===== src/rtl/ula_op_issuer.sv =====
// ULA operation issuer: buffers commands in a small FIFO, drives one
// operation at a time onto the ULA, waits for its valid (or a timeout)
// and returns the captured result on a response handshake.
module ula_op_issuer #(
  parameter int DATA_W  = 8,
  parameter int OP_W    = 2,
  parameter int DEPTH   = 4,
  parameter int TIMEOUT = 16
) (
  input  logic              clk,
  input  logic              rst,
  input  logic              cmd_valid,
  output logic              cmd_ready,
  input  logic [OP_W-1:0]   cmd_op,
  input  logic [DATA_W-1:0] cmd_a,
  input  logic [DATA_W-1:0] cmd_b,
  output logic [OP_W-1:0]   ula_op_selector,
  output logic [DATA_W-1:0] ula_data_a,
  output logic [DATA_W-1:0] ula_data_b,
  input  logic              ula_valid,
  input  logic [DATA_W-1:0] ula_result,
  input  logic              ula_carry,
  output logic              rsp_valid,
  input  logic              rsp_ready,
  output logic [DATA_W-1:0] rsp_result,
  output logic              rsp_carry,
  output logic              rsp_timeout,
  output logic              busy,
  output logic [15:0]       ops_done
);

  localparam int AW = $clog2(DEPTH);
  localparam int CW = $clog2(TIMEOUT);
  localparam int EW = OP_W + 2 * DATA_W;
  localparam logic [CW-1:0] TLAST = CW'(TIMEOUT - 1);
  localparam logic [AW:0]   FULL  = (AW + 1)'(DEPTH);

  typedef enum logic [1:0] {
    S_IDLE,
    S_ISSUE,
    S_WAIT,
    S_RESP
  } state_t;

  state_t          state;
  logic [EW-1:0]   mem [DEPTH];
  logic [AW-1:0]   wr_ptr;
  logic [AW-1:0]   rd_ptr;
  logic [AW:0]     count;
  logic [CW-1:0]   tcnt;
  logic            push;
  logic            pop;
  logic            fifo_nonempty;

  assign fifo_nonempty = (count != '0);
  assign cmd_ready     = (count != FULL);
  assign push          = cmd_valid && cmd_ready;
  assign pop           = (state == S_IDLE) && fifo_nonempty;
  assign busy          = (state != S_IDLE) || fifo_nonempty;

  // Command storage; contents need no reset since occupancy is tracked separately.
  always_ff @(posedge clk) begin
    if (push) mem[wr_ptr] <= {cmd_op, cmd_a, cmd_b};
  end

  // FIFO pointers and occupancy; a simultaneous push and pop leaves count unchanged.
  always_ff @(posedge clk or negedge rst) begin
    if (!rst) begin
      wr_ptr <= '0;
      rd_ptr <= '0;
      count  <= '0;
    end else begin
      if (push) wr_ptr <= wr_ptr + AW'(1);
      if (pop)  rd_ptr <= rd_ptr + AW'(1);
      case ({push, pop})
        2'b10:   count <= count + (AW + 1)'(1);
        2'b01:   count <= count - (AW + 1)'(1);
        default: count <= count;
      endcase
    end
  end

  // Issue FSM with registered ULA drive, response and completion counter.
  always_ff @(posedge clk or negedge rst) begin
    if (!rst) begin
      state           <= S_IDLE;
      tcnt            <= '0;
      ula_op_selector <= '0;
      ula_data_a      <= '0;
      ula_data_b      <= '0;
      rsp_valid       <= 1'b0;
      rsp_result      <= '0;
      rsp_carry       <= 1'b0;
      rsp_timeout     <= 1'b0;
      ops_done        <= '0;
    end else begin
      case (state)
        S_IDLE: begin
          if (pop) begin
            {ula_op_selector, ula_data_a, ula_data_b} <= mem[rd_ptr];
            state <= S_ISSUE;
          end
        end
        // ula_valid is deliberately not sampled here: it may be stale from the previous op.
        S_ISSUE: begin
          tcnt  <= '0;
          state <= S_WAIT;
        end
        S_WAIT: begin
          tcnt <= tcnt + CW'(1);
          if (ula_valid) begin
            rsp_result  <= ula_result;
            rsp_carry   <= ula_carry;
            rsp_timeout <= 1'b0;
            rsp_valid   <= 1'b1;
            state       <= S_RESP;
          end else if (tcnt == TLAST) begin
            rsp_result  <= '0;
            rsp_carry   <= 1'b0;
            rsp_timeout <= 1'b1;
            rsp_valid   <= 1'b1;
            state       <= S_RESP;
          end
        end
        S_RESP: begin
          if (rsp_ready) begin
            rsp_valid <= 1'b0;
            ops_done  <= ops_done + 16'd1;
            state     <= S_IDLE;
          end
        end
        default: state <= S_IDLE;
      endcase
    end
  end

endmodule

===== config.mk =====
export PLATFORM = ihp-sg13g2
export DESIGN_NAME = ula_op_issuer
export DESIGN_NICKNAME = d
export VERILOG_FILES = /design/src/rtl/ula_op_issuer.sv
export SDC_FILE = /design/constraint.sdc
export NUM_CORES = 1
export LEC_CHECK = 0
export ABC_AREA = 0
export BUFFER_PORTS_ARGS = -buffer_cell sg13g2_buf_4
export CORE_MARGIN = 20
export CORE_UTILIZATION = 60
export CTS_BUF_LIST = sg13g2_buf_4
export DETAILED_ROUTE_END_ITERATION = 8
export HOLD_SLACK_MARGIN = 0.06
export PLACE_DENSITY_LB_ADDON = 0.2
export SYNTH_ARGS = -nofsm -noshare
export SYNTH_HDL_FRONTEND = slang
export SYNTH_SLANG_ARGS = --single-unit
export TNS_END_PERCENT = 1

===== constraint.sdc =====
create_clock -name clk -period 3.4 [get_ports clk]
set_clock_uncertainty 0.2 [all_clocks]
set_input_delay 0.68 -clock clk [delete_from_list [all_inputs] [get_ports clk]]
set_output_delay 0.68 -clock clk [all_outputs]
set_load 0.1 [all_outputs]

==> reports/summary.txt, run 1 <==
status: finished, violations left
failing checks: fanout limit
Root Buffer: buf_4
Global Route Usage Sum: 7.73%
final setup vio count: 0
Die Wd: 172 µm
critical path's slowest cell: dfrbpq_1
n_taps: 0
fmax: 0.505 GHz
Worst Hold Class: reg -> reg
WL/cell: 27.0 µm
GPL Wtd Cong: 0.487
Min-Delay Path Depth: 1
Fillers: 658
max-fanout violation count: 1
internal reg-to-reg setup slack: 1.56 ns
Syn Inst Count: 396
# clock sinks: 130
vias: 3,421
remaining antenna violation count after routing: 0
TNS Setup: 0 ns
critical-path cell list: nor3_1 > nand2_1 > buf_4
Leakage: 365 nW
Seq/Total Area, Yosys: 61.2%
gr ovfl total: 0
IO Pins: 79
Synth Warn #: 1
DR WL Metal4: 50 µm
CP endpoint kind: output pin
n_diodes: 0
worst path arrival time: 1.10 ns
Hold Crit Start: ops_done[12]$_DFFE_PN0P_
router iterations before antenna repair: 4
largest net degree at the start of global routing: 17
WS Path Type: reg -> out
Post-synth top flop: dfrbpq_1
clock latency on the worst-skew pair: 0.37 ns
Max Transition Viols Final: 0
Worst path max stage delay: 0.25 ns
H-tree depth: 5
drt drc: 0
ranking of synthesized cells by area: dfrbpq_1, mux2_1, mux4_1
Power Total: 6.38 mW
period utilization: 58.2%
cts hold-fix bufs: 0
initial antenna violation count: 0
wl on Metal2: 8960 µm
PD cells: 506 nW/µm²
Slew headroom: 79.4%
# rows: 34
RSZ-0062 raised after global routing: no
CTS tree: done
post-cts sizing count: 0
Num CTS Buffers: 49
vias in the first global route: 3,855
Metal3 WL post-DR: 7180 µm
first-pass GRT wire length: 25,900 µm
crit path time final: 1.98 ns
crit path launch type: flip-flop
Avg Vias per Cell: 5.70
post-CTS setup buffers: 0
synthesized area: 10,400 µm²
synthesis-to-layout area growth: 21.2%
DIE HEIGHT: 172 µm
final wirelength: 16,200 µm
R2R Path End: mem[3][15]$_DFFE_PP_
Worst-path clk slew: 0.04 ns
core region area: 16,800 µm²
nets@finish: 632
Max Cap Viol: 0
Multi-input gate area: 3570 µm²
Worst Max-Slew Pin Slew: 0.516 ns
Sequential Area: 6370 µm²
Buf+Inv Stages, Crit Path: 1
Hold Path End: ops_done[12]$_DFFE_PN0P_
hpwl dp: 12,200 µm
Yosys reg bits: 130
fraction of layout cells with a size suffix above 1: 22.3%
die area: 29,500 µm²
Max VDD drop: 6.19 mV
initial core utilization: 61.8%
cell depth of the worst flop-to-flop path: 6
Max Buffers Root-to-Sink: 3
most numerous cell in the Yosys netlist: dfrbpq_1
post-synth cell types: 32
CP Data Required Time: 2.52 ns
cell taking the most area after synthesis: dfrbpq_1
number of DRC markers in iteration 0: 138
port buffer count: 78
Critical Path Fanout Max: 8
final hold viol count: 0
delay-heaviest family, CP: simple AND/OR/NAND/NOR gates
Avg Inst Size Synth: 26.3 µm²
reg-to-reg startpoint: count[0]$_DFFE_PN0P_
Synth top area share: 61.2%
Synth top cells by count: dfrbpq_1, mux2_1, mux4_1
[power by group]
| group | total [mW] | internal, mW | switching [mW] |
|---|---|---|---|
| registers | 3.34 | 3.03 | 0.313 |
| logic | 2.12 | 0.979 | 1.14 |
| clock network | 0.916 | 0.526 | 0.390 |
| total | 6.38 | 4.53 | 1.84 |
[worst max path at each step]
stage / depth (start not counted) / slack, ns / startpoint / to
2_1_floorplan: 3 / 1.58 / state[1]$_DFFE_PN0P_ / busy
3_3_place_gp: 7 / 1.18 / cmd_valid / mem[3][15]$_DFFE_PP_
3_5_place_dp: 7 / 1.12 / cmd_valid / mem[3][15]$_DFFE_PP_
4_1_cts: 3 / 1.42 / count[0]$_DFFE_PN0P_ / busy
5_1_grt: 3 / 1.33 / count[0]$_DFFE_PN0P_ / busy
6_report: 3 / 1.42 / count[0]$_DFFE_PN0P_ / busy
[metrics by stage]
stage | utilization [%] | setup slack, ns | std cells | hold WS [ns] | instance area [µm²]
2_1_floorplan | - | 1.58 | 467 | 0.0868 | 10900
4_1_cts | 74.9 | 1.42 | 600 | 0.0991 | 12600
3_5_place_dp | 70.6 | 1.12 | 549 | 0.0881 | 11900
3_3_place_gp | 70.6 | 1.18 | 549 | 0.0741 | 11900
6_report | 74.9 | 1.42 | 600 | 0.0969 | 12600
5_1_grt | 74.9 | 1.33 | 600 | 0.119 | 12600
[per-layer routing]
metal / part of all wire [%] / GRT usage [%] / vias up
Metal4: 0.31 / 0 / 0
Metal3: 44 / 12.1 / 18
Metal1: - / - / 1869
Metal2: 55 / 19.7 / 1534
Metal5: 0 / 0 / -
[cell type report]
type	count	area share (%)
Clock inverter	2	0.0863
Tie cell	72	4.14
Clock buffer	49	5.64
Multi-Input combinational cell	225	28.3
Inverter	15	0.647
Sequential cell	130	50.5
Timing Repair Buffer	107	10.7
[flip-flops by register name, summed over array words and instances (netlist names)]
name,count
ula_data_b,8
rsp_carry,1
ops_done,16
rd_ptr,2
rsp_valid,1
rsp_result,8
ula_op_selector,2
ula_data_a,8
wr_ptr,2
mem,72
tcnt,4
state,2
count,3
rsp_timeout,1
[layout by cell type (no fill, tap or decap), drive strengths merged, types with 6 or more instances in the layout]
cell / instances
inv: 17
nand3b: 6
nor2b: 6
dfrbpq: 130
nand3: 11
buf: 156
nand2: 15
nor2: 10
xor2: 7
a22oi: 11
mux2: 91
xnor2: 16
mux4: 18
tiehi: 72
o21ai: 9
[cell families (layout without fill, tap and decap cells)]
logic type	Yosys count	count (layout)	synth area share (%)
compound gates	25	25	2.46
xor+xnor	23	23	3.21
buf+inv	40	173	4.38
flops	130	130	61.2
mux	109	109	22.5
other cells	1	72	0.0698
simple gates	68	68	6.18
(Power assumes the default switching activity.)
==> run 2, diff against run 1 <==
- ABC_AREA: 0 -> 1
- CORE_UTILIZATION: 60 -> 58
- clock period: 3.4 -> 2.05 ns (I/O delays scaled with it)
==> run 2 against run 1 <==
  * The run still ends with fanout limit unresolved
  * Area after synthesis decreased by 0.35%
  * Register-to-register slack got worse by 1.3 ns
  * Global-route usage increased by 0.91 points
  * Final cell count increased by 40%
  * Sequential cell count unchanged
  * Critical path depth increased by 6
  * Count of clock-buffer cells in the layout unchanged
  * Combinational power increased by 65%
  * Sequential share of layout area decreased by 2.3 points
  * Sequential power increased by 60%
  * Hold slack got worse by 0.016 ns
==> reports/summary.txt, run 2 <==
status: finished, violations left
failing checks: fanout limit
biggest regs: mem: 72 flops, ops_done: 16 flops
Largest register FFs: 72
sw frac: 33.2%
Max Transition Viols Final: 0
Sequential Area: 6370 µm²
remaining antenna violation count after routing: 0
synthesis-to-layout area growth: 27.5%
Max Cap Viol: 0
post-CTS setup buffers: 0
largest family of logic cells by synthesized area: compound AO/OA/AOI/OAI gates
initial antenna violation count: 0
Synth top area share: 61.4%
RSZ-0062 raised after global routing: no
Comb power frac: 33.7%
Max VDD drop: 15.4 mV
Max Buffers Root-to-Sink: 3
Worst-path clk slew: 0.03 ns
CP endpoint kind: flip-flop
Root Buffer: buf_4
ranking of synthesized cells by area: dfrbpq_1, o21ai_1, nand2_1
Avg Inst Size Synth: 17.4 µm²
# rows: 34
max-fanout violation count: 1
Multi-input gate area: 3370 µm²
Fin Hold WS: 0.0810 ns
Seq/Total Area, Yosys: 61.4%
hpwl dp: 13,900 µm
final wirelength: 19,200 µm
port buffer count: 78
Num CTS Buffers: 49
# clock sinks: 130
CP Data Required Time: 2.09 ns
TNS Setup: 0 ns
PD cells: 786 nW/µm²
number of DRC markers in iteration 0: 269
period utilization: 87.5%
fraction of layout cells with a size suffix above 1: 16.1%
Seq pwr share: 51.7%
Synth top cells by count: o21ai_1, dfrbpq_1, nand2_1
Slew headroom: 85.3%
simple-gate share of the synthesized area: 12.0%
switching power: 3.45 mW
Synth Warn #: 1
Worst Hold Class: in -> reg
drt drc: 0
crit path time final: 1.79 ns
most numerous cell in the Yosys netlist: o21ai_1
Leakage: 344 nW
Biggest register: mem
Critical Path Fanout Max: 4
n_diodes: 0
synthesized area: 10,400 µm²
IO Pins: 79
H-tree depth: 5
clock latency on the worst-skew pair: 0.37 ns
die area: 30,200 µm²
CTS tree: done
most frequent cells in the layout: o21ai_1, dfrbpq_1, buf_4
vias in the first global route: 4,807
crit path launch type: primary input
initial core utilization: 60.4%
gr ovfl total: 0
Global Route Usage Sum: 8.64%
post-synth cell types: 23
nets@finish: 871
cell taking the most area after synthesis: dfrbpq_1
Avg Vias per Cell: 5.54
largest net degree at the start of global routing: 17
multiplexer share of the synthesized area: 3.33%
core region area: 17,100 µm²
WS Path Type: in -> reg
Die Wd: 174 µm
complex-gate fraction of the synthesized area: 15.1%
Fillers: 690
Yosys reg bits: 130
final hold viol count: 0
GPL Wtd Cong: 0.558
post-cts sizing count: 0
commonest non-fill, non-tap cell in the layout: o21ai_1
router iterations before antenna repair: 4
XOR/XNOR Fraction of Synth Area: 2.10%
Syn Inst Count: 595
first-pass GRT wire length: 30,700 µm
Internal Pwr Total: 6.94 mW
clock power share: 14.6%
fmax: 0.558 GHz
WL/cell: 22.8 µm
Worst Max-Slew Pin Slew: 0.369 ns
worst path arrival time: 1.84 ns
Post-synth top flop: dfrbpq_1
n_taps: 0
final setup vio count: 0
DIE HEIGHT: 174 µm
vias: 4,646
==> run 2: what timing repair did <==
| action | CTS | global route |
|---|---|---|
| setup endpoints to repair | 0 | 0 |
| hold buffers | 14 | 6 |
| endpoints found under the hold margin | 19 | 12 |
==> run 2: stage by stage <==
stage | utilization [%] | std cells | area, µm² | total power, mW | setup WS (ns)
after floorplan | - | 666 | 10900 | 7.82 | 0.117
after global placement | 70.9 | 768 | 12200 | 8.70 | 0.314
after detailed placement | 70.9 | 768 | 12200 | 8.85 | 0.268
after CTS | 76.5 | 833 | 13100 | 10.4 | 0.277
after global routing | 77.1 | 839 | 13200 | 10.9 | 0.143
final | 77.1 | 839 | 13200 | 10.4 | 0.257
==> run 2: final cells by class <==
class	instances	area share, %
sequential	130	48.2
multi-input combinational	364	25.5
timing repair buffer	152	14.0
clock buffer	49	5.38
tie	72	3.95
inverter	70	2.88
clock inverter	2	0.0824
==> run 2: final timing paths <==
kind / startpoint / to / slack, ns / cells past startpoint
min in group asynchronous: rst / tcnt[0]$_DFFE_PN0P_ / 0.42 / 2
min: cmd_a[6] / mem[1][14]$_DFFE_PP_ / 0.08 / 3
max in group asynchronous: rst / ops_done[13]$_DFFE_PN0P_ / 0.68 / 4
max: rsp_ready / ops_done[15]$_DFFE_PN0P_ / 0.26 / 9
min reg2reg: ops_done[15]$_DFFE_PN0P_ / ops_done[15]$_DFFE_PN0P_ / 0.09 / 1
max reg2reg: count[0]$_DFFE_PN0P_ / mem[2][11]$_DFFE_PP_ / 0.31 / 9
==> run 2: routing by layer <==
| metal | wire, µm | up-vias | track usage [%] |
|---|---|---|---|
| Metal4 | 572 | 0 | 0.0448 |
| Metal2 | 10700 | 2082 | 23.2 |
| Metal3 | 7930 | 103 | 12.6 |
| Metal1 | - | 2461 | - |
| Metal5 | 0 | - | 0 |
==> run 2: cells by family after synthesis <==
| logic type | Yosys count |
|---|---|
| xor gates and xnor gates | 15 |
| other | 1 |
| DFF | 130 |
| and+or+nand+nor | 159 |
| buffers and inverters | 100 |
| muxes | 19 |
| AOI/OAI and AO/OA | 171 |
==> run 2: power groups by stage <==
| stage | Sequential (mW) | Combinational, mW | Clock [mW] |
|---|---|---|---|
| 2_1_floorplan | 6.33 | 1.49 | 0 |
| 3_3_place_gp | 5.36 | 3.34 | 0 |
| 3_5_place_dp | 5.39 | 3.45 | 0 |
| 4_1_cts | 5.37 | 3.50 | 1.53 |
| 5_1_grt | 5.44 | 3.78 | 1.67 |
| 6_report | 5.36 | 3.50 | 1.52 |
==> run 2: critical path: stages <==
cell and delay (ns):
dlygate4sd3_1 0.35, buf_4 0.09, nor2b_2 0.11, nand4_1 0.16, nor3_2 0.17, nand3_1 0.20, nor3_2 0.13, nand3_1 0.11
xnor2_1 0.11
==> run 3, diff against run 2 <==
- CORE_UTILIZATION: 58 -> 60
- clock period: 2.05 -> 2.3 ns (I/O delays scaled with it)
==> run 3 against run 2 <==
  * Wire length fell by 2.8%
  * Non-clock buffer count fell by 10
  * Worst setup slack gained 0.24 ns
  * Hold slack better by 0.0015 ns
  * Sequential power is 11% lower
  * The flow still finishes with violations (fanout limit)
  * Global-route usage increased by 0.15 points
  * Combinational power decreased by 11%
  * Via count shrank 1.2%
  * Largest cell class unchanged
  * Power decreased by 11%
  * First-iteration DRC count is 33% lower
  * Register-to-register slack better by 0.19 ns
==> reports/summary.txt, run 3 (synthesis gave the netlist of run 2 again) <==
CTS tree: done
Max Buffers Root-to-Sink: 3
Die Wd: 171 µm
R2R Path End: ops_done[15]$_DFFE_PN0P_
final hold viol count: 0
final setup vio count: 0
Leakage: 330 nW
Worst Hold Class: reg -> reg
core region area: 16,800 µm²
Slew headroom: 85.3%
most frequent cells in the layout: o21ai_1, dfrbpq_1, buf_4
n_taps: 0
final wirelength: 18,600 µm
# rows: 34
Avg Vias per Cell: 5.54
Root Buffer: buf_4
Min-Delay Path Depth: 1
failing checks: fanout limit
Hold Crit Start: rd_ptr[1]$_DFFE_PN0P_
fmax: 0.556 GHz
Critical Path Fanout Max: 7
CP endpoint kind: flip-flop
WL/cell: 22.5 µm
router iterations before antenna repair: 4
TNS Setup: 0 ns
cell depth of the worst flop-to-flop path: 8
status: finished, violations left
post-cts sizing count: 0
Worst-path clk slew: 0.03 ns
clock latency on the worst-skew pair: 0.38 ns
worst path arrival time: 1.86 ns
Biggest register: mem
gr ovfl total: 0
initial antenna violation count: 0
PD cells: 709 nW/µm²
Critical Path End: ops_done[15]$_DFFE_PN0P_
cts hold-fix bufs: 10
Max Transition Viols Final: 0
Post-Place Cells: 767
drt drc: 0
crit path time final: 1.80 ns
CP Data Required Time: 2.36 ns
H-tree depth: 5
post-place instance area: 12,200 µm²
fraction of layout cells with a size suffix above 1: 16.8%
GPL Wtd Cong: 0.484
number of DRC markers in iteration 0: 179
synthesis-to-layout area growth: 26.2%
final cell count without fillers: 829
Global Route Usage Sum: 8.79%
internal reg-to-reg setup slack: 0.50 ns
Max Cap Viol: 0
Crit. path cell count: 8
WS Path Type: reg -> reg
Worst Setup SP: state[0]$_DFFE_PN0P_
Post-Layout Inst Area: 13,100 µm²
nets@finish: 861
critical-path cell list: nand2_2 > nor2b_2 > nand4_1 > nor3_2 > nand3_1 > nor3_2 > nand3_1 > xnor2_1
biggest regs: mem: 72 flops, ops_done: 16 flops
remaining antenna violation count after routing: 0
port buffer count: 78
delay-heaviest family, CP: simple AND/OR/NAND/NOR gates
Worst path max stage delay: 0.28 ns
hpwl dp: 13,700 µm
first-pass GRT wire length: 29,800 µm
vias in the first global route: 4,728
commonest non-fill, non-tap cell in the layout: o21ai_1
Max VDD drop: 9.41 mV
RSZ-0062 raised after global routing: no
Num CTS Buffers: 49
Worst Max-Slew Pin Slew: 0.369 ns
vias: 4,592
# clock sinks: 130
critical path's slowest cell: nand4_1
DIE HEIGHT: 171 µm
max-fanout violation count: 1
reg-to-reg startpoint: state[0]$_DFFE_PN0P_
crit path launch type: flip-flop
initial core utilization: 61.5%
Largest register FFs: 72
post-CTS setup buffers: 0
period utilization: 78.2%
Buf+Inv Stages, Crit Path: 0
die area: 29,400 µm²
IO Pins: 79
largest net degree at the start of global routing: 17
n_diodes: 0
==> run 3: cell types whose count changed in the layout (fill, tap and decap cells not counted) <==
| cell | change |
|---|---|
| dlygate4sd3_1 | -9 |
| buf_4 | +1 |
| buf_1 | -5 |
| buf_2 | +3 |
==> run 3: layer usage <==
| metal | routed length (µm) | track usage (%) | vias to the layer above |
|---|---|---|---|
| Metal1 | - | - | 2451 |
| Metal2 | 10600 | 23.5 | 2059 |
| Metal3 | 7750 | 12.9 | 82 |
| Metal4 | 303 | 0 | 0 |
| Metal5 | 0 | 0 | - |
==> run 3: worst min path at each step <==
stage,slack (ns),to
2_1_floorplan,0.06,rd_ptr[1]$_DFFE_PN0P_
3_3_place_gp,0.07,rd_ptr[1]$_DFFE_PN0P_
3_5_place_dp,0.07,rd_ptr[1]$_DFFE_PN0P_
4_1_cts,0.08,ops_done[12]$_DFFE_PN0P_
5_1_grt,0.07,state[1]$_DFFE_PN0P_
6_report,0.08,rd_ptr[1]$_DFFE_PN0P_
==> run 3: metrics by stage <==
step           utilization (%)  hold WS (ns)  worst slack, ns  power, mW
2_1_floorplan                -        0.0605            0.367       6.97
3_3_place_gp              72.3        0.0728            0.347       7.76
3_5_place_dp              72.3        0.0733            0.271       7.89
4_1_cts                   77.5        0.0818            0.500       9.28
5_1_grt                   77.6        0.0679            0.361       9.71
6_report                  77.6        0.0825            0.502       9.27
==> run 3: layout make-up <==
class	instances	area (µm²)
clock inverters	2	10.9
flip-flops and latches	130	6370
tie cells	72	523
multi-input cells	364	3370
clock buffers	49	711
inverters	70	381
repair buffers	142	1710
fillers	682	3770
==> run 3: report_power, final <==
group,total (mW),switching (mW),internal [mW]
clock network,1.36,0.584,0.777
logic,3.13,2.12,1.01
registers,4.78,0.374,4.40
==> run 3: worst reg2reg max path: stages, from the launching register on <==
cell      delay [ns]
dfrbpq_1        0.24
nand2_2         0.09
nor2b_2         0.14
nand4_1         0.28
nor3_2          0.19
nand3_1         0.20
nor3_2          0.13
nand3_1         0.11
xnor2_1         0.10
